The PDK used here is ASAP7 with modified .lib files: the timing, capacitance and power values were changed, while the .lef, .gds and wire RC files are unchanged. All results below are for the modified .lib, and differ from what the original PDK gives.

## src/rtl/cpu_pkg.sv

```systemverilog
// Shared CPU definitions: instruction field widths, opcodes, register specifiers
// and the execute-stage FSM states. Imported by the ROM/PC block and exec_control.
package cpu_pkg;
  localparam int OP_SIZE  = 4;
  localparam int ARG_SIZE = 3;
  localparam int ARG_NUM  = 2;
  localparam int DATA_W   = 8;
  localparam int PC_W     = 4;
  localparam int INSTR_W  = OP_SIZE + ARG_NUM * ARG_SIZE;

  localparam logic [OP_SIZE-1:0] OP_LOAD = 4'b0000;
  localparam logic [OP_SIZE-1:0] OP_MOVE = 4'b0001;
  localparam logic [OP_SIZE-1:0] OP_ADD  = 4'b0010;
  localparam logic [OP_SIZE-1:0] OP_XOR  = 4'b0011;
  localparam logic [OP_SIZE-1:0] OP_BR   = 4'b1000;
  localparam logic [OP_SIZE-1:0] OP_HALT = 4'b1111;

  localparam logic [ARG_SIZE-1:0] SPEC_NA = 3'd0;
  localparam logic [ARG_SIZE-1:0] SPEC_R1 = 3'd1;
  localparam logic [ARG_SIZE-1:0] SPEC_R2 = 3'd2;
  localparam logic [ARG_SIZE-1:0] SPEC_R3 = 3'd3;
  localparam logic [ARG_SIZE-1:0] SPEC_R4 = 3'd4;
  localparam logic [ARG_SIZE-1:0] SPEC_R5 = 3'd5;
  localparam logic [ARG_SIZE-1:0] SPEC_R6 = 3'd6;
  localparam logic [ARG_SIZE-1:0] SPEC_PC = 3'd7;

  typedef enum logic [1:0] {
    ST_EXEC      = 2'd0,
    ST_LOAD_WAIT = 2'd1,
    ST_HALT      = 2'd2
  } state_t;

  function automatic logic [INSTR_W-1:0] mk_instr(input logic [OP_SIZE-1:0] op,
                                                  input logic [ARG_SIZE-1:0] a1,
                                                  input logic [ARG_SIZE-1:0] a2);
    return {op, a1, a2};
  endfunction
endpackage

```

## src/rtl/exec_control_if.sv

```systemverilog
// Execute-stage bus: ROM word in, LOAD data handshake, PC branch feedback,
// status flags and the register-file debug port.
interface exec_control_if;
  import cpu_pkg::*;

  logic [INSTR_W-1:0]  instruction;
  logic [DATA_W-1:0]   din;
  logic                din_valid;
  logic                din_ready;
  logic                branch;
  logic [PC_W-1:0]     branchaddress;
  logic                zero;
  logic                carry;
  logic                halted;
  logic                illegal;
  logic [ARG_SIZE-1:0] dbg_sel;
  logic [DATA_W-1:0]   dbg_data;

  modport master (
    output instruction, din, din_valid, dbg_sel,
    input  din_ready, branch, branchaddress, zero, carry, halted, illegal, dbg_data
  );

  modport slave (
    input  instruction, din, din_valid, dbg_sel,
    output din_ready, branch, branchaddress, zero, carry, halted, illegal, dbg_data
  );
endinterface

```

## src/rtl/regfile6.sv

```systemverilog
// Six-entry register file, two read ports plus debug read, one write port.
// Specifier 0 reads zero, specifier 7 reads the PC mirror; writes to either are dropped.
module regfile6
  import cpu_pkg::*;
(
  input  logic                clk,
  input  logic                rst,
  input  logic [PC_W-1:0]     pc,
  input  logic [ARG_SIZE-1:0] ra1,
  input  logic [ARG_SIZE-1:0] ra2,
  input  logic [ARG_SIZE-1:0] dbg_sel,
  output logic [DATA_W-1:0]   rd1,
  output logic [DATA_W-1:0]   rd2,
  output logic [DATA_W-1:0]   dbg_data,
  input  logic                we,
  input  logic [ARG_SIZE-1:0] wa,
  input  logic [DATA_W-1:0]   wd
);
  logic [5:0][DATA_W-1:0] r;

  function automatic logic [DATA_W-1:0] rd_spec(input logic [ARG_SIZE-1:0] s,
                                                input logic [5:0][DATA_W-1:0] rf,
                                                input logic [PC_W-1:0] p);
    logic [DATA_W-1:0] v;
    v = '0;
    case (s)
      SPEC_NA: v = '0;
      SPEC_PC: v = {{(DATA_W-PC_W){1'b0}}, p};
      default: v = rf[s - 3'd1];
    endcase
    return v;
  endfunction

  assign rd1      = rd_spec(ra1, r, pc);
  assign rd2      = rd_spec(ra2, r, pc);
  assign dbg_data = rd_spec(dbg_sel, r, pc);

  always_ff @(posedge clk or posedge rst) begin
    if (rst)
      r <= '0;
    else if (we && wa != SPEC_NA && wa != SPEC_PC)
      r[wa - 3'd1] <= wd;
  end
endmodule

```

## src/rtl/exec_control.sv

```systemverilog
// Decode/execute stage: runs one instruction per cycle against regfile6 and
// feeds branch/branchaddress to the PC; stalls are branch-to-self.
module exec_control
  import cpu_pkg::*;
(
  input  logic          clk,
  input  logic          rst,
  exec_control_if.slave bus
);
  logic [OP_SIZE-1:0]  op;
  logic [ARG_SIZE-1:0] a1, a2;
  assign op = bus.instruction[INSTR_W-1 -: OP_SIZE];
  assign a1 = bus.instruction[2*ARG_SIZE-1 -: ARG_SIZE];
  assign a2 = bus.instruction[ARG_SIZE-1:0];

  state_t          state_q, state_d;
  logic [PC_W-1:0] pc_q;
  logic            zero_q, carry_q, illegal_q;

  logic [DATA_W-1:0]   rd1, rd2, wd, result, xor_res;
  logic [DATA_W:0]     sum;
  logic [ARG_SIZE-1:0] wa, dst;
  logic                we, has_res, flag_we, zero_n, carry_n, set_illegal;
  logic                branch_c;
  logic [PC_W-1:0]     ba_c;

  regfile6 u_rf (
    .clk      (clk),
    .rst      (rst),
    .pc       (pc_q),
    .ra1      (a1),
    .ra2      (a2),
    .dbg_sel  (bus.dbg_sel),
    .rd1      (rd1),
    .rd2      (rd2),
    .dbg_data (bus.dbg_data),
    .we       (we),
    .wa       (wa),
    .wd       (wd)
  );

  assign sum     = {1'b0, rd1} + {1'b0, rd2};
  assign xor_res = rd1 ^ rd2;

  always_comb begin
    state_d     = state_q;
    has_res     = 1'b0;
    result      = '0;
    dst         = a1;
    flag_we     = 1'b0;
    zero_n      = zero_q;
    carry_n     = carry_q;
    set_illegal = 1'b0;
    branch_c    = 1'b0;
    ba_c        = '0;
    we          = 1'b0;
    wa          = a1;
    wd          = '0;
    case (state_q)
      ST_EXEC: begin
        case (op)
          OP_LOAD: begin
            if (bus.din_valid) begin
              has_res = 1'b1;
              result  = bus.din;
            end else begin
              state_d  = ST_LOAD_WAIT;
              branch_c = 1'b1;
              ba_c     = pc_q;
            end
          end
          OP_MOVE: begin
            has_res = 1'b1;
            dst     = a2;
            result  = rd1;
          end
          OP_ADD: begin
            has_res = 1'b1;
            result  = sum[DATA_W-1:0];
            flag_we = 1'b1;
            zero_n  = (sum[DATA_W-1:0] == '0);
            carry_n = sum[DATA_W];
          end
          OP_XOR: begin
            has_res = 1'b1;
            result  = xor_res;
            flag_we = 1'b1;
            zero_n  = (xor_res == '0);
            carry_n = 1'b0;
          end
          OP_BR: begin
            branch_c = 1'b1;
            ba_c     = bus.instruction[PC_W-1:0];
          end
          OP_HALT: begin
            // Park the PC on the HALT word itself
            state_d  = ST_HALT;
            branch_c = 1'b1;
            ba_c     = pc_q;
          end
          default: set_illegal = 1'b1;
        endcase
      end
      ST_LOAD_WAIT: begin
        if (bus.din_valid) begin
          has_res = 1'b1;
          result  = bus.din;
          state_d = ST_EXEC;
        end else begin
          branch_c = 1'b1;
          ba_c     = pc_q;
        end
      end
      ST_HALT: begin
        branch_c = 1'b1;
        ba_c     = pc_q;
      end
      default: state_d = ST_EXEC;
    endcase

    // Writing the PC specifier turns the result into a jump instead of a write
    if (has_res) begin
      if (dst == SPEC_PC) begin
        branch_c = 1'b1;
        ba_c     = result[PC_W-1:0];
      end else begin
        we = 1'b1;
        wa = dst;
        wd = result;
      end
    end
  end

  always_ff @(posedge clk or posedge rst) begin
    if (rst) begin
      state_q   <= ST_EXEC;
      pc_q      <= '0;
      zero_q    <= 1'b0;
      carry_q   <= 1'b0;
      illegal_q <= 1'b0;
    end else begin
      state_q <= state_d;
      pc_q    <= branch_c ? ba_c : pc_q + 1'b1;
      if (flag_we) begin
        zero_q  <= zero_n;
        carry_q <= carry_n;
      end
      if (set_illegal)
        illegal_q <= 1'b1;
    end
  end

  assign bus.branch        = branch_c & ~rst;
  assign bus.branchaddress = rst ? '0 : ba_c;
  assign bus.din_ready     = (op == OP_LOAD) && (state_q != ST_HALT);
  assign bus.zero          = zero_q;
  assign bus.carry         = carry_q;
  assign bus.halted        = (state_q == ST_HALT);
  assign bus.illegal       = illegal_q;
endmodule

```

## src/flat_wrapper.sv

```systemverilog
// flat-port wrapper written by rule: the top's interface ports become plain ports
module exec_control_flat import cpu_pkg::*;
  (clk, rst, bus_instruction, bus_din, bus_din_valid, bus_dbg_sel, bus_din_ready, bus_branch, bus_branchaddress, bus_zero, bus_carry, bus_halted, bus_illegal, bus_dbg_data);
  exec_control_if bus_i ();
  input  logic clk;
  input  logic rst;
  input wire logic [$bits(bus_i.instruction)-1:0] bus_instruction;
  input wire logic [$bits(bus_i.din)-1:0] bus_din;
  input wire logic [$bits(bus_i.din_valid)-1:0] bus_din_valid;
  input wire logic [$bits(bus_i.dbg_sel)-1:0] bus_dbg_sel;
  output wire logic [$bits(bus_i.din_ready)-1:0] bus_din_ready;
  output wire logic [$bits(bus_i.branch)-1:0] bus_branch;
  output wire logic [$bits(bus_i.branchaddress)-1:0] bus_branchaddress;
  output wire logic [$bits(bus_i.zero)-1:0] bus_zero;
  output wire logic [$bits(bus_i.carry)-1:0] bus_carry;
  output wire logic [$bits(bus_i.halted)-1:0] bus_halted;
  output wire logic [$bits(bus_i.illegal)-1:0] bus_illegal;
  output wire logic [$bits(bus_i.dbg_data)-1:0] bus_dbg_data;
  assign bus_i.instruction = bus_instruction;
  assign bus_i.din = bus_din;
  assign bus_i.din_valid = bus_din_valid;
  assign bus_i.dbg_sel = bus_dbg_sel;
  assign bus_din_ready = bus_i.din_ready;
  assign bus_branch = bus_i.branch;
  assign bus_branchaddress = bus_i.branchaddress;
  assign bus_zero = bus_i.zero;
  assign bus_carry = bus_i.carry;
  assign bus_halted = bus_i.halted;
  assign bus_illegal = bus_i.illegal;
  assign bus_dbg_data = bus_i.dbg_data;
  exec_control u_core (.clk(clk), .rst(rst), .bus(bus_i));
endmodule
```

## config.mk

```make
export PLATFORM = asap7
export DESIGN_NAME = exec_control_flat
export DESIGN_NICKNAME = d
export VERILOG_FILES = /design/src/rtl/cpu_pkg.sv /design/src/rtl/exec_control_if.sv /design/src/rtl/regfile6.sv /design/src/rtl/exec_control.sv /design/src/flat_wrapper.sv
export SDC_FILE = /design/constraint.sdc
export NUM_CORES = 1
export LEC_CHECK = 0
export BUFFER_PORTS_ARGS = -buffer_cell BUFx2_ASAP7_75t_R
export CORE_MARGIN = 0.5
export CORE_UTILIZATION = 45
export CORNER = WC
export DETAILED_ROUTE_END_ITERATION = 7
export PLACE_DENSITY_LB_ADDON = 0.2
export SYNTH_ARGS = -nofsm -noshare
export SYNTH_HDL_FRONTEND = slang
export SYNTH_HIERARCHICAL = 1
export SYNTH_MINIMUM_KEEP_SIZE = 0
export SYNTH_SLANG_ARGS = --single-unit
export WC_NLDM_LIB_FILES = /design/modified/asap7sc7p5t_AO_RVT_SS_nldm_211120.lib /design/modified/asap7sc7p5t_INVBUF_RVT_SS_nldm_220122.lib /design/modified/asap7sc7p5t_OA_RVT_SS_nldm_211120.lib /design/modified/asap7sc7p5t_SIMPLE_RVT_SS_nldm_211120.lib /design/modified/asap7sc7p5t_SEQ_RVT_SS_nldm_220123.lib
```

## constraint.sdc

```tcl
# times in ps, capacitances in fF
create_clock -name clk -period 1530 [get_ports clk]
set_clock_uncertainty 15 [all_clocks]
set_input_delay 229.5 -clock clk [delete_from_list [all_inputs] [get_ports clk]]
set_output_delay 229.5 -clock clk [all_outputs]
set_load 1 [all_outputs]
```

## asap7_excerpts/config.mk

```make
# Excerpt of asap7/config.mk
# A value set with ?= is a default, which the design's own settings replace.
export DONT_USE_CELLS          = *x1p*_ASAP7* *xp*_ASAP7*
export DONT_USE_CELLS          += SDF* ICG*
export IO_PLACER_H             ?= M4
export IO_PLACER_V             ?= M5
export PLACE_DENSITY ?= 0.60
export MIN_ROUTING_LAYER       ?= M2
export MIN_CLK_ROUTING_LAYER   ?= M4
export MAX_ROUTING_LAYER       ?= M7
```

## asap7_excerpts/tech.lef

```lef
# Excerpt of asap7/lef/asap7_tech_1x_201209.lef
LAYER M2
  TYPE ROUTING ;
  DIRECTION HORIZONTAL ;
  WIDTH 0.018 ;
  PITCH 0.045 0.036 ;
END M2
LAYER M3
  TYPE ROUTING ;
  DIRECTION VERTICAL ;
  PITCH 0.036 ;
  WIDTH 0.018 ;
END M3
LAYER M4
  TYPE ROUTING ;
  DIRECTION HORIZONTAL ;
  PITCH 0.048 ;
  WIDTH 0.024 ;
END M4
LAYER M5
  TYPE ROUTING ;
  DIRECTION VERTICAL ;
  PITCH 0.048 ;
  WIDTH 0.024 ;
END M5
LAYER M6
  TYPE ROUTING ;
  DIRECTION HORIZONTAL ;
  PITCH 0.064 ;
  WIDTH 0.032 ;
END M6
LAYER M7
  TYPE ROUTING ;
  DIRECTION VERTICAL ;
  PITCH 0.064 ;
  WIDTH 0.032 ;
  TYPE ROUTING ;
  DIRECTION VERTICAL ;
END M7
# Excerpt of asap7/lef/asap7sc7p5t_28_R_1x_220121a.lef
SITE asap7sc7p5t
  CLASS CORE ;
  SIZE 0.054 BY 0.270 ;
END asap7sc7p5t
```

## asap7_excerpts/setRC.tcl

```tcl
# Excerpt of asap7/setRC.tcl
# kohm/um and fF/um, for estimates until the routed wires are extracted.
set_layer_rc -layer M2 -resistance 4.62311E-02 -capacitance 1.84542E-01
set_layer_rc -layer M3 -resistance 3.63251E-02 -capacitance 1.53955E-01
set_layer_rc -layer M4 -resistance 2.03083E-02 -capacitance 1.89434E-01
set_layer_rc -layer M5 -resistance 1.93005E-02 -capacitance 1.71593E-01
set_layer_rc -layer M6 -resistance 1.18619E-02 -capacitance 1.76146E-01
set_layer_rc -layer M7 -resistance 1.25311E-02 -capacitance 1.47030E-01
set_wire_rc -signal -resistance 3.23151E-02 -capacitance 1.73323E-01
set_wire_rc -clock -resistance 5.13971E-02 -capacitance 1.44549E-01
```

## asap7_excerpts/modified/cells.lib

```liberty
/* modified .lib: these are not the original PDK's values */
/* An excerpt, not the whole library; the values are the modified ones that the flow read. It holds,
   for a selection of cell families, the type with the most total area after synthesis of run 1.
   Some cells of the worst setup path after layout of run 1 are included. Delay tables are given for
   some arcs of that path, cut to the rows and columns near its slews and loads. Where several
   tables fit an arc's edges, the slowest sets its delay; tables that set no delay on this path are
   left out. The other tables are samples, cut to their first index points. All files have the units
   and conditions of the first. Everything else is left out. */
/* /design/modified/asap7sc7p5t_AO_RVT_SS_nldm_211120.lib (modified) */
library (asap7sc7p5t_AO_RVT_SS_nldm_211120) {
  delay_model : table_lookup;
  capacitive_load_unit (1,ff);
  leakage_power_unit : "1pW";
  time_unit : "1ps";
  voltage_unit : "1V";
  input_threshold_pct_fall : 50;
  input_threshold_pct_rise : 50;
  nom_voltage : 0.63;
  output_threshold_pct_fall : 50;
  output_threshold_pct_rise : 50;
  slew_lower_threshold_pct_fall : 10;
  slew_lower_threshold_pct_rise : 10;
  slew_upper_threshold_pct_fall : 90;
  slew_upper_threshold_pct_rise : 90;
  lu_table_template (delay_template_7x7_x1) {
    variable_1 : input_net_transition;
    variable_2 : total_output_net_capacitance;
  }
  cell (AO21x1_ASAP7_75t_R) {
    area : 0.08748;
    leakage_power () {
      value : 1499.84;
    }
    pin (Y) {
      direction : output;
      function : "(A1 * A2) + (B)";
    }
    pin (A1) {
      direction : input;
      capacitance : 0.643132;
      rise_capacitance : 0.643132;
      fall_capacitance : 0.633825;
    }
    pin (A2) {
      direction : input;
      capacitance : 0.660315;
      rise_capacitance : 0.660017;
      fall_capacitance : 0.660315;
    }
    pin (B) {
      direction : input;
      capacitance : 0.661426;
      rise_capacitance : 0.656676;
      fall_capacitance : 0.661426;
    }
  }
  cell (AO222x2_ASAP7_75t_R) {
    area : 0.17496;
    pin (Y) {
      direction : output;
      function : "(A1 * A2) + (B1 * B2) + (C1 * C2)";
      timing () {
        related_pin : "C2";
        timing_sense : positive_unate;
        timing_type : combinational;
        when : "(A1 * !A2 * B1 * !B2 * C1)";
        cell_fall (delay_template_7x7_x1) {
          index_1 ("5, 10, 20, 40");
          index_2 ("1.44, 2.88, 5.76");
          values ( \
            "40.2906, 44.7966, 51.7837", \
            "41.0189, 45.5289, 52.5292", \
            "42.5922, 47.0969, 54.1141", \
            "45.9477, 50.4483, 57.4631" \
          );
        }
      }
    }
    pin (A1) {
      direction : input;
      capacitance : 0.632341;
      rise_capacitance : 0.627435;
      fall_capacitance : 0.632341;
    }
    pin (A2) {
      direction : input;
      capacitance : 0.595052;
      rise_capacitance : 0.595052;
      fall_capacitance : 0.59375;
    }
    pin (B1) {
      direction : input;
      capacitance : 0.628501;
      rise_capacitance : 0.622962;
      fall_capacitance : 0.628501;
    }
    pin (B2) {
      direction : input;
      capacitance : 0.575302;
      rise_capacitance : 0.575302;
      fall_capacitance : 0.573081;
    }
    pin (C1) {
      direction : input;
      capacitance : 0.684309;
      rise_capacitance : 0.684309;
      fall_capacitance : 0.683071;
    }
    pin (C2) {
      direction : input;
      capacitance : 0.630097;
      rise_capacitance : 0.630097;
      fall_capacitance : 0.623266;
    }
  }
}
/* /design/modified/asap7sc7p5t_INVBUF_RVT_SS_nldm_220122.lib (modified) */
library (asap7sc7p5t_INVBUF_RVT_SS_nldm_211120) {
  lu_table_template (delay_template_7x7_x1) {
    variable_1 : input_net_transition;
    variable_2 : total_output_net_capacitance;
  }
  cell (BUFx2_ASAP7_75t_R) {
    area : 0.0729;
    pin (Y) {
      direction : output;
      function : "A";
      timing () {
        related_pin : "A";
        timing_sense : positive_unate;
        timing_type : combinational;
        cell_fall (delay_template_7x7_x1) {
          index_1 ("5, 10");
          index_2 ("1.44, 2.88, 5.76");
          values ( \
            "23.5367, 27.4867, 34.2014", \
            "24.9409, 28.8782, 35.6024" \
          );
        }
      }
    }
    pin (A) {
      direction : input;
      capacitance : 0.572345;
      rise_capacitance : 0.572345;
      fall_capacitance : 0.572204;
    }
  }
  cell (BUFx6f_ASAP7_75t_R) {
    area : 0.1458;
    leakage_power () {
      value : 4243.28;
    }
    pin (Y) {
      direction : output;
      function : "A";
    }
    pin (A) {
      direction : input;
      capacitance : 1.26474;
      rise_capacitance : 1.26474;
      fall_capacitance : 1.26336;
    }
  }
  cell (INVx1_ASAP7_75t_R) {
    area : 0.04374;
    leakage_power () {
      value : 678.872;
    }
    pin (Y) {
      direction : output;
      function : "!A";
      timing () {
        related_pin : "A";
        timing_sense : negative_unate;
        timing_type : combinational;
        cell_rise (delay_template_7x7_x1) {
          index_1 ("5, 10, 20");
          index_2 ("0.72, 1.44");
          values ( \
            "5.2661, 7.75035", \
            "6.20392, 8.7053", \
            "8.0613, 10.6153" \
          );
        }
      }
    }
    pin (A) {
      direction : input;
      capacitance : 0.561403;
      rise_capacitance : 0.561403;
      fall_capacitance : 0.560769;
    }
  }
}
/* /design/modified/asap7sc7p5t_OA_RVT_SS_nldm_211120.lib (modified) */
library (asap7sc7p5t_OA_RVT_SS_nldm_211120) {
  lu_table_template (delay_template_7x7_x1) {
    variable_1 : input_net_transition;
    variable_2 : total_output_net_capacitance;
  }
  power_lut_template (power_template_7x7_x1) {
    variable_1 : input_transition_time;
    variable_2 : total_output_net_capacitance;
  }
  cell (OA21x2_ASAP7_75t_R) {
    area : 0.10206;
    leakage_power () {
      value : 3818.39;
    }
    pin (Y) {
      direction : output;
      function : "(A1 * B) + (A2 * B)";
      internal_power () {
        related_pin : "B";
        when : "(!A1 * A2)";
        rise_power (power_template_7x7_x1) {
          index_1 ("5, 10");
          index_2 ("1.44, 2.88, 5.76");
          values ( \
            "0.184456, 0.192559, 0.200109", \
            "0.181876, 0.189693, 0.197373" \
          );
        }
      }
    }
    pin (A1) {
      direction : input;
      capacitance : 0.620736;
      rise_capacitance : 0.615081;
      fall_capacitance : 0.620736;
    }
    pin (A2) {
      direction : input;
      capacitance : 0.656938;
      rise_capacitance : 0.656938;
      fall_capacitance : 0.655995;
    }
    pin (B) {
      direction : input;
      capacitance : 0.643246;
      rise_capacitance : 0.643246;
      fall_capacitance : 0.635912;
    }
  }
  cell (OAI22x1_ASAP7_75t_R) {
    area : 0.1458;
    pin (Y) {
      direction : output;
      function : "(!A1 * !A2) + (!B1 * !B2)";
      timing () {
        related_pin : "A1";
        timing_sense : negative_unate;
        timing_type : combinational;
        when : "(!A2 * B1 * !B2)";
        cell_fall (delay_template_7x7_x1) {
          index_1 ("10, 20, 40");
          index_2 ("0.72, 1.44");
          values ( \
            "9.11456, 11.1942", \
            "11.2949, 13.3807", \
            "14.9438, 17.4682" \
          );
        }
      }
    }
    pin (A1) {
      direction : input;
      capacitance : 1.19351;
      rise_capacitance : 1.18398;
      fall_capacitance : 1.19351;
    }
    pin (A2) {
      direction : input;
      capacitance : 1.361;
      rise_capacitance : 1.361;
      fall_capacitance : 1.35856;
    }
    pin (B1) {
      direction : input;
      capacitance : 1.08921;
      rise_capacitance : 1.08921;
      fall_capacitance : 1.08618;
    }
    pin (B2) {
      direction : input;
      capacitance : 1.25655;
      rise_capacitance : 1.25655;
      fall_capacitance : 1.24319;
    }
  }
}
/* /design/modified/asap7sc7p5t_SIMPLE_RVT_SS_nldm_211120.lib (modified) */
library (asap7sc7p5t_SIMPLE_RVT_SS_nldm_211120) {
  lu_table_template (delay_template_7x7_x1) {
    variable_1 : input_net_transition;
    variable_2 : total_output_net_capacitance;
  }
  power_lut_template (power_template_7x7_x1) {
    variable_1 : input_transition_time;
    variable_2 : total_output_net_capacitance;
  }
  cell (AND2x2_ASAP7_75t_R) {
    area : 0.08748;
    leakage_power () {
      value : 2145.54;
    }
    pin (Y) {
      direction : output;
      function : "(A * B)";
      timing () {
        related_pin : "B";
        timing_sense : positive_unate;
        timing_type : combinational;
        cell_fall (delay_template_7x7_x1) {
          index_1 ("5, 10, 20");
          index_2 ("1.44, 2.88");
          values ( \
            "19.9359, 23.235", \
            "21.0934, 24.3856", \
            "23.596, 26.8866" \
          );
        }
      }
    }
    pin (A) {
      direction : input;
      capacitance : 0.57727;
      rise_capacitance : 0.57727;
      fall_capacitance : 0.563929;
    }
    pin (B) {
      direction : input;
      capacitance : 0.632601;
      rise_capacitance : 0.631956;
      fall_capacitance : 0.632601;
    }
  }
  cell (MAJx2_ASAP7_75t_R) {
    area : 0.13122;
    leakage_power () {
      value : 3820.72;
    }
    pin (Y) {
      direction : output;
      function : "(A * B) + (A * C) + (B * C)";
      timing () {
        related_pin : "A";
        timing_sense : positive_unate;
        timing_type : combinational;
        cell_rise (delay_template_7x7_x1) {
          index_1 ("5, 10, 20");
          index_2 ("1.44, 2.88");
          values ( \
            "16.8063, 19.9277", \
            "17.6148, 20.7275", \
            "19.3092, 22.4151" \
          );
        }
      }
    }
    pin (A) {
      direction : input;
      capacitance : 0.51141;
      rise_capacitance : 0.511146;
      fall_capacitance : 0.51141;
    }
    pin (B) {
      direction : input;
      capacitance : 0.962532;
      rise_capacitance : 0.954804;
      fall_capacitance : 0.962532;
    }
    pin (C) {
      direction : input;
      capacitance : 0.812011;
      rise_capacitance : 0.812011;
      fall_capacitance : 0.810441;
    }
  }
  cell (NAND2x1_ASAP7_75t_R) {
    area : 0.08748;
    leakage_power () {
      value : 1203.48;
    }
    pin (Y) {
      direction : output;
      function : "(!A) + (!B)";
      timing () {
        related_pin : "A";
        timing_sense : negative_unate;
        timing_type : combinational;
        cell_rise (delay_template_7x7_x1) {
          index_1 ("5, 10, 20");
          index_2 ("0.72, 1.44, 2.88");
          values ( \
            "11.6241, 15.3099, 22.5263", \
            "12.9009, 16.6184, 23.8647", \
            "15.6481, 19.343, 26.5896" \
          );
        }
      }
      internal_power () {
        related_pin : "B";
        rise_power (power_template_7x7_x1) {
          index_1 ("5, 10");
          index_2 ("0.72, 1.44");
          values ( \
            "0.222961, 0.229935", \
            "0.213804, 0.222536" \
          );
        }
      }
    }
    pin (A) {
      direction : input;
      capacitance : 0.906401;
      rise_capacitance : 0.906401;
      fall_capacitance : 0.874572;
    }
    pin (B) {
      direction : input;
      capacitance : 0.905955;
      rise_capacitance : 0.905865;
      fall_capacitance : 0.905955;
    }
  }
  cell (NOR2x1_ASAP7_75t_R) {
    area : 0.08748;
    leakage_power () {
      value : 1014.4;
    }
    pin (Y) {
      direction : output;
      function : "(!A * !B)";
    }
    pin (A) {
      direction : input;
      capacitance : 1.10944;
      rise_capacitance : 1.07745;
      fall_capacitance : 1.10944;
    }
    pin (B) {
      direction : input;
      capacitance : 1.12767;
      rise_capacitance : 1.12767;
      fall_capacitance : 1.12564;
    }
  }
  cell (NOR2x2_ASAP7_75t_R) {
    area : 0.1458;
    pin (Y) {
      direction : output;
      function : "(!A * !B)";
      timing () {
        related_pin : "B";
        timing_sense : negative_unate;
        timing_type : combinational;
        cell_fall (delay_template_7x7_x1) {
          index_1 ("40, 80, 160");
          index_2 ("1.44, 2.88, 5.76");
          values ( \
            "10.5896, 13.2552, 17.3906", \
            "14.3138, 18.035, 23.7472", \
            "19.6852, 24.8386, 32.8244" \
          );
        }
      }
    }
    pin (A) {
      direction : input;
      capacitance : 2.13595;
      rise_capacitance : 2.07508;
      fall_capacitance : 2.13595;
    }
    pin (B) {
      direction : input;
      capacitance : 2.27412;
      rise_capacitance : 2.27412;
      fall_capacitance : 2.27115;
    }
  }
  cell (OR3x1_ASAP7_75t_R) {
    area : 0.08748;
    leakage_power () {
      value : 1610.33;
    }
    pin (Y) {
      direction : output;
      function : "(A) + (B) + (C)";
      timing () {
        related_pin : "A";
        timing_sense : positive_unate;
        timing_type : combinational;
        cell_rise (delay_template_7x7_x1) {
          index_1 ("5, 10");
          index_2 ("0.72, 1.44");
          values ( \
            "10.5879, 13.2702", \
            "11.5478, 14.2433" \
          );
        }
      }
    }
    pin (A) {
      direction : input;
      capacitance : 0.757867;
      rise_capacitance : 0.757867;
      fall_capacitance : 0.756846;
    }
    pin (B) {
      direction : input;
      capacitance : 0.705046;
      rise_capacitance : 0.695946;
      fall_capacitance : 0.705046;
    }
    pin (C) {
      direction : input;
      capacitance : 0.705765;
      rise_capacitance : 0.693436;
      fall_capacitance : 0.705765;
    }
  }
  cell (TIEHIx1_ASAP7_75t_R) {
    area : 0.04374;
    leakage_power () {
      value : 1.00438;
    }
    pin (H) {
      direction : output;
      function : "1";
    }
  }
  cell (XNOR2x2_ASAP7_75t_R) {
    area : 0.16038;
    leakage_power () {
      value : 4624.74;
    }
    pin (Y) {
      direction : output;
      function : "(A * B) + (!A * !B)";
      timing () {
        related_pin : "B";
        timing_sense : negative_unate;
        timing_type : combinational;
        when : "!A";
        cell_rise (delay_template_7x7_x1) {
          index_1 ("10, 20");
          index_2 ("1.44, 2.88, 5.76");
          values ( \
            "36.8075, 41.207, 49.2901", \
            "39.296, 43.6887, 51.791" \
          );
        }
      }
    }
    pin (A) {
      direction : input;
      capacitance : 1.14578;
      rise_capacitance : 1.14475;
      fall_capacitance : 1.14578;
    }
    pin (B) {
      direction : input;
      capacitance : 1.09066;
      rise_capacitance : 1.09066;
      fall_capacitance : 0.982533;
    }
  }
}
/* /design/modified/asap7sc7p5t_SEQ_RVT_SS_nldm_220123.lib (modified) */
library (asap7sc7p5t_SEQ_RVT_SS_nldm_220123) {
  lu_table_template (delay_template_7x7) {
    variable_1 : input_net_transition;
    variable_2 : total_output_net_capacitance;
  }
  power_lut_template (passive_power_template_7x1) {
    variable_1 : input_transition_time;
  }
  cell (DFFASRHQNx1_ASAP7_75t_R) {
    area : 0.37908;
    leakage_power () {
      value : 5926.5;
    }
    pin (QN) {
      direction : output;
      function : "IQN";
      timing () {
        related_pin : "CLK";
        timing_sense : non_unate;
        timing_type : rising_edge;
        cell_rise (delay_template_7x7) {
          index_1 ("5, 10, 20");
          index_2 ("0.72, 1.44");
          values ( \
            "47.509, 52.6314", \
            "48.6695, 53.8011", \
            "51.012, 56.1486" \
          );
        }
      }
    }
    pin (CLK) {
      direction : input;
      capacitance : 0.529458;
      rise_capacitance : 0.529458;
      fall_capacitance : 0.528743;
      internal_power () {
        when : "(!D * !RESETN * !SETN * !QN)";
        rise_power (passive_power_template_7x1) {
          index_1 ("5, 10, 20");
          values ( \
            "0.335383, 0.3329, 0.328965" \
          );
        }
      }
    }
    pin (D) {
      direction : input;
      capacitance : 0.643929;
      rise_capacitance : 0.643929;
      fall_capacitance : 0.636465;
    }
    pin (RESETN) {
      direction : input;
      capacitance : 0.858911;
      rise_capacitance : 0.858911;
      fall_capacitance : 0.855301;
    }
    pin (SETN) {
      direction : input;
      capacitance : 1.25222;
      rise_capacitance : 1.25222;
      fall_capacitance : 1.2516;
    }
    ff (IQN,IQNN) {
      clear : "!SETN";
      clocked_on : "CLK";
      next_state : "!D";
      preset : "!RESETN";
    }
  }
}
```

Results with the modified .lib:
Word level (Yosys, flattened, before mapping)
Cells that the tools add are included.
{ "word_totals": {"register_bits": 57, "inputBits": 24, "out_inout_bits": 18, "wordCells": 109} }
{ "classes": {"add_sub_neg": 6, "order_cmp": 5, "n_eq_ne": 16, "muxes": 48, "n_bitwise": 4, "n_reduce_logical": 19} }
{ "ops": {"columns": ["operator", "n"], "rows": [
  ["$bmux W8 S3", 3],
  ["$pmux W8 S2", 4],
  ["$mux W8", 7],
  ["$bwmux W48", 1],
  ["$pmux W8 S4", 1],
  ["$demux W8 S3", 1],
  ["$pmux W4 S3", 2],
  ["$mux W4", 5],
  ["$logic_not A8 Y1", 2],
  ["$lt A3 B4 Y1 const B", 4],
  ["$eq A3 B3 Y1 const B", 4],
  ["$mux W3", 4],
  ["$sub A3 B1 Y3 const B", 4],
  ["$mux W1", 10],
  ["$pmux W1 S2", 5],
  ["$add A8 B8 Y9", 1],
  ["$logic_not A3 Y1", 3],
  ["$eq A4 B2 Y1 const B", 2],
  ["$eq A4 B4 Y1 const B", 2],
  ["$xor A8 B8 Y8", 1],
  ["$ne A3 B3 Y1 const B", 2],
  ["$pmux W2 S3", 1],
  ["$reduce_or A6 Y1", 1],
  ["$add A4 B1 Y4 const B", 1],
  ["other kinds (20)", 27]
]} }

Logic depth before layout (Yosys ltp)
Gate-level depths: netlist of run 1.
{ "depth": {"word_depth": 12, "depth_mapped": 16, "depth_no_buf": 15} }

Hierarchy
The synthesis of run 1 kept the hierarchy.
{ "by_module_without_submodules": {"columns": ["module", "n_inst", "cells_each", "area_per_inst_um2"], "rows": [
  ["regfile6", 1, 427, 54.238],
  ["exec_control", 1, 201, 24.101]
]} }

Least setup slack after synthesis of run 1
No wires, ideal clock.
{ "synth_timing": {"kind": "input -> output", "from": "in bus_instruction[3]", "to": "out bus_branchaddress[3]", "t_arrival_ps": 583.6, "required_time_ps": 1285.5, "slack_ps": 701.9, "stages": 12, "cell_sequence": "BUFx6f -> NOR2x1 -> XNOR2x2 -> OA21x2 -> AO21x2 -> BUFx4f -> XOR2x2 -> XNOR2x2 -> OAI22x1 -> AO32x1 -> AO222x2 -> AND2x2"} }
{ "synth_between": {"elab_chain_len": 10} }
{ "synth_lines": {"columns": ["element", "line_no", "text"], "rows": [
  ["start, declared", "flat_wrapper.sv:7", "input wire logic [$bits(bus_i.instruction)-1:0] bus_instruction;"],
  ["$sub A3 B1 Y3", "regfile6.sv:29", "default: v = rf[s - 3'd1];"],
  ["$bmux W8 S3", "regfile6.sv:29", null],
  ["$mux W8 (not written as such)", "regfile6.sv:29", null],
  ["$pmux W8 S2 *", "regfile6.sv:26", "case (s)"],
  ["via u_core.rd1[3]", "exec_control.sv:20", "logic [DATA_W-1:0] rd1, rd2, wd, result, xor_res;"],
  ["$add A8 B8 Y9 / $xor A8 B8 Y8 (equally long branches)", "exec_control.sv:42, exec_control.sv:43", null],
  ["$pmux W8 S4 *", "exec_control.sv:61", "case (op)"],
  ["$pmux W8 S2 *", "exec_control.sv:59", "case (state_q)"],
  ["$mux W4 *", "exec_control.sv:123", "if (dst == SPEC_PC) begin"],
  ["$mux W4 *", "exec_control.sv:122", "if (has_res) begin"],
  ["$mux W4 *", "exec_control.sv:154", "assign bus.branchaddress = rst ? '0 : ba_c;"],
  ["end, declared", "flat_wrapper.sv:13", "output wire logic [$bits(bus_i.branchaddress)-1:0] bus_branchaddress;"]
]} }
Mark *: on every way through the listed nets, which the timed path passes. The rest lies on a longest branch. The select of a mux whose other input is x is not followed.

Final worst setup path of run 1
{ "layout_timing": {"from": "in bus_instruction[0]", "to": "out bus_branchaddress[3]"} }
{ "layout_between": {"elab_chain_len": 10} }
{ "layout_lines": {"columns": ["element", "line_no", "text"], "rows": [
  ["$sub A3 B1 Y3", "regfile6.sv:29", null],
  ["$bmux W8 S3", "regfile6.sv:29", null],
  ["$mux W8 (not written as such)", "regfile6.sv:29", null],
  ["$pmux W8 S2 *", "regfile6.sv:26", null],
  ["via u_core.rd2[1]", "exec_control.sv:20", null],
  ["$add A8 B8 Y9 *", "exec_control.sv:42", "assign sum = {1'b0, rd1} + {1'b0, rd2};"],
  ["$pmux W8 S4 *", "exec_control.sv:61", null],
  ["$pmux W8 S2 *", "exec_control.sv:59", null],
  ["$mux W4 *", "exec_control.sv:123", null],
  ["$mux W4 *", "exec_control.sv:122", null],
  ["$mux W4 *", "exec_control.sv:154", null]
]} }
Marks and branches as above.

Use of the excerpt's cells after synthesis of run 1
{ "synth_cells_by_type": {"columns": ["lib_cell", "n", "total_area_um2"], "rows": [
  ["DFFASRHQNx1", 57, 21.608],
  ["OA21x2", 74, 7.552],
  ["NAND2x1", 75, 6.561],
  ["AO21x1", 53, 4.636],
  ["AND2x2", 47, 4.112],
  ["XNOR2x2", 20, 3.208],
  ["INVx1", 69, 3.018],
  ["BUFx6f", 10, 1.458],
  ["OR3x1", 14, 1.225],
  ["BUFx2", 10, 0.729],
  ["AO222x2", 4, 0.700],
  ["NOR2x1", 8, 0.700],
  ["NOR2x2", 4, 0.583],
  ["OAI22x1", 4, 0.583],
  ["MAJx2", 2, 0.262],
  ["TIEHIx1", 2, 0.087],
  ["other types (27)", 175, 21.316],
  ["total", 628, 78.338]
]} }

Cell delays on the worst setup path of the routed design of run 1
Loads are pin plus wire capacitance. Wire resistance can move a delay away from a plain table lookup.
{ "layout_path_start": {"kind": "input -> output", "input_arrival_ps": 229.5} }
{ "layout_path_arcs": {"columns": ["lib_cell", "arc", "edges", "input_wire_delay_ps", "input_transition_ps", "load_cap_fF", "cell_delay_ps", "out_arrival_ps"], "rows": [
  ["BUFx2", "A -> Y", "rise -> rise", 0.1, 0.2, 15.35, 56.3, 285.9],
  ["BUFx2", "A -> Y", "rise -> rise", 2.6, 103.6, 20.63, 95.2, 383.8],
  ["NOR2x2", "B -> Y", "rise -> fall", 4.0, 137.6, 5.58, 29.6, 417.4],
  ["XNOR2x2", "B -> Y", "fall -> fall", 0.5, 32.6, 2.93, 43.6, 461.4],
  ["OA21x2", "B -> Y", "fall -> fall", 0.3, 23.3, 0.99, 19.2, 481.0],
  ["AO21x2", "B -> Y", "fall -> fall", 0.1, 9.8, 5.02, 33.2, 514.3],
  ["OA211x2", "A2 -> Y", "fall -> fall", 0.5, 24.9, 1.72, 35.2, 550.0],
  ["OA21x2", "A1 -> Y", "fall -> fall", 0.3, 16.5, 1.06, 24.1, 574.4],
  ["XNOR2x2", "B -> Y", "fall -> rise", 0.1, 10.0, 1.97, 38.4, 612.8],
  ["OAI22x1", "A1 -> Y", "rise -> fall", 0.2, 19.7, 0.85, 11.6, 624.6],
  ["AO32x1", "A3 -> Y", "fall -> fall", 0.1, 15.3, 1.68, 35.0, 659.7],
  ["AO222x2", "C2 -> Y", "fall -> fall", 0.3, 18.5, 1.44, 42.3, 702.3],
  ["AND2x2", "B -> Y", "fall -> fall", 0.1, 17.9, 0.63, 21.2, 723.7],
  ["BUFx2", "A -> Y", "fall -> fall", 0.0, 9.6, 1.17, 24.0, 747.7]
]} }
{ "layout_capture": {"t_arrival_ps": 747.8, "required_time_ps": 1285.5, "slack_ps": 537.7} }

Results with the modified .lib:
==> reports/results.ini, run 1 <==
[synthesis]
ys.flop_type = DFFASRHQNx1
synthDistinctLibCells = 43
syn_avg_cell_area_um2 = 0.125
synth-simple-area-share = 0.208
syn-instance-count = 628
ys_seq_area_frac = 0.276
yosys_warnings = 34
synth_xor_xnor_area_share = 0.0536
synth_area_um2 = 78.3
synth_comb_area_leader = compound AO/OA/AOI/OAI gates
async_flop_share = 1.00
synth_compound_area_frac = 0.356
ys_seq_elements = 57
yosys.area_share.adder = 0.00596

[critical_path]
max_stage_delay_ps = 95
cp.required_ps = 1286
cp_max_fo = 24
path_buf_inv = 3
crit_path_end_kind = output port
slowest_stage = BUFx2
setup.worst_path.class = input port to output port
path_delay_family = compound AO/OA/AOI/OAI gates
start_kind = input port
cp_common_cell = BUFx2
worstPathCellList = BUFx2 -> BUFx2 -> NOR2x2 -> XNOR2x2 -> OA21x2 -> AO21x2 -> OA211x2 -> OA21x2 -> XNOR2x2 -> OAI22x1 -> AO32x1 -> AO222x2 -> AND2x2 -> BUFx2
worst-endpoint-arrival_ps = 748

[sta]
finalMaxSlewViolations = 0
rsz0062_at_grt = false
hold_violations = 0
setup_viol = 0
worst_pin_slew_ps = 226
slew_headroom = 0.293
fin_crit_ps = 992
fmax_mhz = 1010
fin_setup_tns_ps = 0
finalCritPeriodShare = 0.649

[finish]
n_antenna_cell = 0
drive_above_1_share = 0.418
syn2layout_area_growth_pct = 6.83
stdcell_count = 800
layout_common_cells = NAND2x1 (75), OA21x2 (74), INVx1 (68)
num-fill-cells = 927
final_common_cell = NAND2x1
final_nets = 724

[placement]
gp_congestion = 0.586
dp_hpwl_um = 1380
numPortBuffers = 41
dp.cells = 784

[power_and_ir_drop]
powerDensity_nw_per_um2 = 3470
power.leakage_nw = 979
peakVddDrop_mv = 0.788

[floorplan]
dieArea_um2 = 201
die_height_um = 14.2
core.rowCount = 48
ioPinCount = 42
coreArea_um2 = 170
start_util = 0.461
fp.dieW_um = 14.2

[drt]
vias = 6184
wl_per_cell_um = 2.28
drtAntennaViolNets = 0
via_per_inst = 7.73
first_pass_iters = 4
drtIter0Drc = 194
wl_um = 1830
drc = 0

[clocking]
clk_pin_slew_ps = 31
ctsHoldBuffers = 0
cts_tree = done
clock_sinks = 57
clk_latency_ps = 80
cts_root_buf = BUFx4
postCtsSetupRepairBufs = 0
h-tree-depth = 3
cts_buffers = 9
ctsResizeCount = 0
clock_path_buffers = 2

[hold_path]
hold_class = flip-flop to flip-flop

[flow_run]
cap_violations = 0

[global_route]
grt_pass1_wl_um = 2800
grt_use_total = 0.113
grt_start_max_net_pins = 40
grt_pass1_vias = 5423
overflow = 0

[status]
status = completed

[final timing paths]
path                                    start                    to  slack [ps]  depth (start not counted)
setup reg to reg               u_core/pc_q[0]      u_core/u_rf/r[6]        1017                         15
max in group asynchronous                 rst     u_core/u_rf/r[23]        1182                          3
min in group asynchronous                 rst     u_core/u_rf/r[46]         164                          2
hold reg to reg            u_core/bus.illegal    u_core/bus.illegal          36                          1
hold / removal             u_core/bus.illegal    u_core/bus.illegal          36                          1
setup / recovery           bus_instruction[0]  bus_branchaddress[3]         538                         14
[logic make-up (layout without fill, tap and decap cells)]
group                      count (synthesis)  after routing
adders and majority gates                  3              3
buffers and inverters                    109            130
other                                      2             57
DFF                                       57             57
AOI/OAI and AO/OA                        252            252
and+or+nand+nor                          179            179
xor gates and xnor gates                  26             26
[registers in the layout, summed over array words and instances, names as in the netlist]
signal and count:
u_core/u_rf/r 48, u_core/pc_q 4, u_core/state_q 2, u_core/bus.carry 1
u_core/bus.illegal 1, u_core/bus.zero 1
[where the power goes]
| group | internal [mW] | switching [mW] |
|---|---|---|
| registers | 0.0911 | 0.0188 |
| clock network | 0.0149 | 0.0160 |
| logic | 0.0883 | 0.0600 |
[synthesized netlist by cell type (2+ instances only)]
master       count  share of area
NAND2x1         75          0.084
OA21x2          74          0.096
INVx1           69          0.039
DFFASRHQNx1     57           0.28
AO21x1          53          0.059
AND2x2          47          0.052
OA211x2         47          0.070
XNOR2x2         20          0.041
AO22x1          14          0.023
OR3x1           14          0.016
AND3x1          12          0.013
AOI22x1         12          0.022
AO21x2          10          0.013
BUFx2           10         0.0093
BUFx6f          10          0.019
AO32x1           9          0.013
AOI21x1          9          0.013
BUFx3            8         0.0089
NOR2x1           8         0.0089
OAI21x1          6         0.0089
OR2x2            6         0.0067
AND5x1           4         0.0060
AO222x2          4         0.0089
BUFx12f          4          0.013
BUFx4f           4         0.0060
NOR2x2           4         0.0074
OAI22x1          4         0.0074
OR4x2            4         0.0060
XOR2x2           4         0.0082
AND4x2           3         0.0045
AO221x1          3         0.0056
OA22x2           3         0.0056
AO22x2           2         0.0037
AOI211x1         2         0.0045
BUFx5            2         0.0030
INVx2            2         0.0015
MAJx2            2         0.0034
TIEHIx1          2         0.0011
[cell type report]
class	instances	area (um2)	area share
Multi-Input combinational cell	460	48.9	0.584
Sequential cell	57	21.6	0.258
Inverter	71	3.15	0.0376
Timing Repair Buffer	43	3.13	0.0375
Tap cell	96	2.80	0.0334
Tie cell	57	2.49	0.0298
Clock buffer	12	1.27	0.0152
Clock inverter	4	0.365	0.00436
[metal layers]
| metal | track usage | routed length [um] | up-vias |
|---|---|---|---|
| M5 | 0.0217 | 35 | 0 |
| M6 | 0 | 0 | 0 |
| M3 | 0.242 | 947 | 392 |
| M1 | - | - | 2282 |
| M4 | 0.0229 | 159 | 52 |
| M2 | 0.261 | 681 | 3458 |
| M7 | 0 | 0 | - |
[per-stage QoR]
step | util | worst slack (ps) | power [mW] | instance area (um2) | hold slack [ps]
after floorplan | - | 702 | 0.245 | 80.7 | 33.2
after CTS | 0.492 | 544 | 0.290 | 83.7 | 35.4
final | 0.492 | 538 | 0.290 | 83.7 | 35.6
after detailed placement | 0.483 | 543 | 0.260 | 82.1 | 35.9
after global routing | 0.492 | 526 | 0.298 | 83.7 | 37.9
after global placement | 0.483 | 550 | 0.259 | 82.1 | 35.5
(Power assumes the default switching activity.)
==> run 2, diff against run 1 <==
- ABC_AREA: default -> 1
- clock period: 1530 -> 830 ps (I/O delays scaled with it)
Results with the modified .lib:
==> reports/results.ini, run 2 <==
[power_and_ir_drop]
powerDensity_nw_per_um2 = 5350
power.leakage_nw = 1010
p_total_uw = 573
peakVddDrop_mv = 1.52

[drt]
wl_per_cell_um = 2.04
drc = 0
wl_um = 2270
vias = 7271
first_pass_iters = 3
drtAntennaViolNets = 0
drtIter0Drc = 97
via_per_inst = 6.53

[critical_path]
cp_max_fo = 16
cp.required_ps = 691
worst-endpoint-arrival_ps = 547
start_kind = input port
setup.worst_path.class = input port to output port
crit_path_end_kind = output port

[synthesis]
synth_area_um2 = 101
yosys-top-cells-area = NOR2x1 (36%), DFFASRHQNx1 (21%), OAI21x1 (6.7%)
yosys_warnings = 34
yosysMostFrequentCell = NOR2x1
ys.flop_type = DFFASRHQNx1
synth.top_cell.area_share = 0.358
syn-instance-count = 927
ys_seq_area_frac = 0.214
synthTopCellsByCount = NOR2x1 (414), INVx1 (134), OAI21x1 (58), DFFASRHQNx1 (57), NAND2x1 (44)
syn_avg_cell_area_um2 = 0.109
synthDistinctLibCells = 39
ys_seq_elements = 57
async_flop_share = 1.00
netlist.top_cell.by_area = NOR2x1

[floorplan]
core.rowCount = 55
ioPinCount = 42
coreArea_um2 = 221
start_util = 0.457
dieArea_um2 = 256
fp.dieW_um = 16.0
die_height_um = 16.0

[clocking]
clock_sinks = 57
ctsHoldBuffers = 0
postCtsSetupRepairBufs = 0
h-tree-depth = 3
clock_path_buffers = 2
clk_latency_ps = 81
cts_tree = done
cts_buffers = 9
clk_pin_slew_ps = 30
ctsResizeCount = 0
cts_root_buf = BUFx4

[finish]
stdcell_count = 1113
n_antenna_cell = 0
drive_above_1_share = 0.114
num-fill-cells = 1318
top_regs = u_core/u_rf/r x48, u_core/pc_q x4, u_core/state_q x2
final_common_cell = NOR2x1
largest_reg_flops = 48
syn2layout_area_growth_pct = 5.98
regMostFlops = u_core/u_rf/r
final_nets = 1025
layout_common_cells = NOR2x1 (414), INVx1 (133), OAI21x1 (58)

[placement]
dp.cells = 1099
dp_hpwl_um = 1810
gp_congestion = 0.596
numPortBuffers = 41

[sta]
setup_viol = 0
finalMaxSlewViolations = 0
slew_headroom = 0.186
fmax_mhz = 1460
hold_violations = 0
fin_crit_ps = 686
rsz0062_at_grt = false
fin_setup_tns_ps = 0
finalCritPeriodShare = 0.827
holdWs_ps = 35.9
worst_pin_slew_ps = 260

[global_route]
grt_pass1_vias = 6537
grt_pass1_wl_um = 3510
overflow = 0
grt_start_max_net_pins = 49
grt_use_total = 0.110

[hold_path]
hold_class = flip-flop to flip-flop

[status]
status = completed

[flow_run]
cap_violations = 0

-- run 2: cell types whose count changed after synthesis, moves of 19 or more --
cell | before | now
NOR3x1 | 0 | 30
OAI21x1 | 6 | 58
INVx1 | 69 | 134
OA21x2 | 74 | 7
XNOR2x2 | 20 | 1
NOR2x1 | 8 | 414
NAND2x1 | 75 | 44
OA211x2 | 47 | 1
AND2x2 | 47 | 10
AO21x1 | 53 | 7
AOI21x1 | 9 | 37
-- run 2: logic make-up after synthesis --
group | Yosys count | share of synthesized area
simple gates | 539 | 0.500
fa+ha+maj | 1 | 0.00202
xor+xnor | 9 | 0.0143
buf+inv | 184 | 0.109
compound gates | 135 | 0.160
flops | 57 | 0.214
other cells | 2 | 0.000865
-- run 2: area by class of cell --
cell class              count  area (um2)  share of cell area
clock buffers              11        1.15              0.0107
clock inverters             3       0.248             0.00231
inverters                 146        6.77              0.0631
multi-input cells         684        68.4               0.638
flip-flops and latches     57        21.6               0.202
well taps                 110        3.21              0.0299
tie cells                  57        2.49              0.0233
repair buffers             45        3.28              0.0306
-- run 2: worst paths after layout --
| path | end | startpoint | slack [ps] | depth (start not counted) |
|---|---|---|---|---|
| worst max-delay path | bus_branchaddress[2] | bus_instruction[4] | 144 | 16 |
| worst max register to register | u_core/u_rf/r[24] | u_core/state_q[1] | 328 | 14 |
| min in group asynchronous | u_core/pc_q[1] | rst | 66 | 2 |
| max in group asynchronous | u_core/u_rf/r[29] | rst | 637 | 2 |
| worst min register to register | u_core/bus.carry | u_core/bus.carry | 36 | 1 |
| worst min-delay path | u_core/bus.carry | u_core/bus.carry | 36 | 1 |
-- run 2: metrics by stage --
step | utilization | worst slack (ps) | cell area [um2]
final | 0.484 | 144 | 107
after detailed placement | 0.478 | 146 | 106
after global routing | 0.484 | 125 | 107
after floorplan | - | 268 | 104
after global placement | 0.478 | 150 | 106
after CTS | 0.484 | 145 | 107
-- run 2: per-layer routing --
| metal | GRT usage | routed length [um] | up-vias | share of wire |
|---|---|---|---|---|
| M3 | 0.216 | 1100 | 328 | 0.49 |
| M1 | - | - | 2917 | - |
| M4 | 0.0198 | 164 | 43 | 0.072 |
| M5 | 0.0202 | 32 | 0 | 0.014 |
| M7 | 0 | 0 | - | 0 |
| M6 | 0 | 0 | 0 | 0 |
| M2 | 0.280 | 968 | 3983 | 0.43 |
-- run 2: worst max-delay path: stages --
cell     delay, ps
BUFx2           65
INVx1           51
NOR2x2          30
NOR2x1          23
NOR2x1          11
NOR2x1           9
OAI21x1         21
AND2x2          31
FAx1            30
XOR2x2          55
NOR2x1           9
NOR2x1          10
OAI21x1         12
AOI21x1         20
NOR2x1          10
BUFx2           24
-- run 2: where the power goes --
group          total [mW]  switching, mW  internal (mW)
logic               0.310          0.182          0.128
registers           0.209         0.0504          0.159
clock network      0.0535         0.0289         0.0246
==> run 3, diff against run 2 <==
- clock period: 830 -> 650 ps (I/O delays scaled with it)
Results with the modified .lib:
==> reports/results.ini, run 3 (synthesis gave the netlist of run 2 again) <==
[critical_path]
max_stage_delay_ps = 48
cp_common_cell = NOR2x1
worst-endpoint-arrival_ps = 475
rr_worst_depth = 14
cp.depth = 16
r2r_slack_ps = 155
slowest_stage = BUFx2
worstPathCellList = BUFx2 -> INVx2 -> NOR2x2 -> NOR2x1 -> NOR2x1 -> NOR2x1 -> OAI21x1 -> AND2x2 -> FAx1 -> INVx1 -> NAND2x1 -> AOI21x1 -> AOI21x1 -> OAI21x1 -> AND2x4 -> BUFx2
worstReg2RegEnd = u_core/u_rf/r[29]
cp_max_fo = 13
rr_startpoint = u_core/state_q[1]
crit_path_end_kind = output port
cp.required_ps = 538
start_kind = input port
setup.worst_path.class = input port to output port
crit_start = bus_instruction[3]
path_delay_family = simple AND/OR/NAND/NOR gates
path_buf_inv = 4

[power_and_ir_drop]
switchingPower_uw = 339
power.share.clock = 0.098
power.leakage_nw = 1020
peakVddDrop_mv = 1.51
combPwrFrac = 0.538
powerDensity_nw_per_um2 = 6860
intPower_uw = 398
seqPwrFrac = 0.364
p_total_uw = 738
p_sw_frac = 0.460

[sta]
worst_pin_slew_ps = 268
fin_setup_tns_ps = 0
setup_viol = 0
fin_crit_ps = 588
finalCritPeriodShare = 0.904
slew_headroom = 0.162
fmax_mhz = 1700
hold_violations = 0
finalMaxSlewViolations = 0
rsz0062_at_grt = false

[drt]
route.m3.wl_um = 1130
drt-m2-wl_um = 944
dr_wl_m4_um = 166
drtAntennaViolNets = 0
first_pass_iters = 3
drtIter0Drc = 95
drc = 0
top_layer = M5
wl_um = 2270
wl_per_cell_um = 2.03
vias = 7347
via_per_inst = 6.57

[flow_run]
cap_violations = 0

[floorplan]
start_util = 0.457
core.rowCount = 55
dieArea_um2 = 256
ioPinCount = 42
fp.dieW_um = 16.0
die_height_um = 16.0
coreArea_um2 = 221

[clocking]
clock_sinks = 57
cts_tree = done
postCtsSetupRepairBufs = 0
clock_path_buffers = 2
ctsResizeCount = 0
cts_buffers = 9
ctsHoldBuffers = 0
h-tree-depth = 3
clk_pin_slew_ps = 34
cts_root_buf = BUFx4
clk_latency_ps = 81

[global_route]
overflow = 0
grt_pass1_wl_um = 3500
grt_pass1_vias = 6600
grt_start_max_net_pins = 49
grt_use_total = 0.109

[status]
status = completed

[finish]
regMostFlops = u_core/u_rf/r
final_common_cell = NOR2x1
n_antenna_cell = 0
syn2layout_area_growth_pct = 6.45
final_nets = 1028
largest_reg_flops = 48
layout_common_cells = NOR2x1 (414), INVx1 (133), OAI21x1 (58)
top_regs = u_core/u_rf/r x48, u_core/pc_q x4, u_core/state_q x2
num-fill-cells = 1303
drive_above_1_share = 0.118

[placement]
dp_hpwl_um = 1830
numPortBuffers = 41
gp_congestion = 0.579

[hold_path]
hold_class = flip-flop to flip-flop
min_from = u_core/bus.carry
hold_depth = 1
hold_end = u_core/bus.carry

run 3: layout make-up:
cell class / count / area [um2] / share of cell area
clock buffer: 10 / 1.04 / 0.00962
clock inverter: 6 / 0.598 / 0.00555
inverter: 146 / 6.77 / 0.0629
multi-input combinational: 684 / 68.4 / 0.636
sequential: 57 / 21.6 / 0.201
tap: 110 / 3.21 / 0.0298
tie: 57 / 2.49 / 0.0232
timing repair buffer: 48 / 3.51 / 0.0327
run 3: per-stage QoR:
stage | setup WS, ps | cell area [um2] | utilization | std cells | hold WS [ps]
2_1_floorplan | 142 | 104 | - | 982 | 34.1
3_3_place_gp | 68.5 | 106 | 0.479 | 1102 | 36.7
3_5_place_dp | 62.4 | 106 | 0.479 | 1102 | 36.3
4_1_cts | 62.4 | 108 | 0.486 | 1118 | 35.6
5_1_grt | 48.2 | 108 | 0.486 | 1118 | 36.1
6_report | 62.1 | 108 | 0.486 | 1118 | 35.3
run 3: power groups by stage:
stage          Clock (mW)  Sequential (mW)  Combinational, mW
2_1_floorplan           0            0.256              0.362
3_3_place_gp            0            0.272              0.395
3_5_place_dp            0            0.271              0.397
4_1_cts            0.0727            0.268              0.398
5_1_grt            0.0759            0.272              0.417
6_report           0.0721            0.269              0.397
run 3: how the worst max path moves through the flow:
| stage | end | slack (ps) |
|---|---|---|
| after floorplan | bus_branchaddress[1] | 142 |
| after global placement | bus_branchaddress[1] | 69 |
| after detailed placement | bus_branchaddress[1] | 62 |
| after CTS | bus_branchaddress[1] | 62 |
| after global routing | bus_branchaddress[1] | 48 |
| final | bus_branchaddress[1] | 62 |
run 3: per-layer routing:
metal / vias up / track usage
M3: 321 / 0.221
M7: - / 0
M2: 4059 / 0.276
M5: 0 / 0.0173
M6: 0 / 0
M4: 42 / 0.0159
M1: 2925 / -
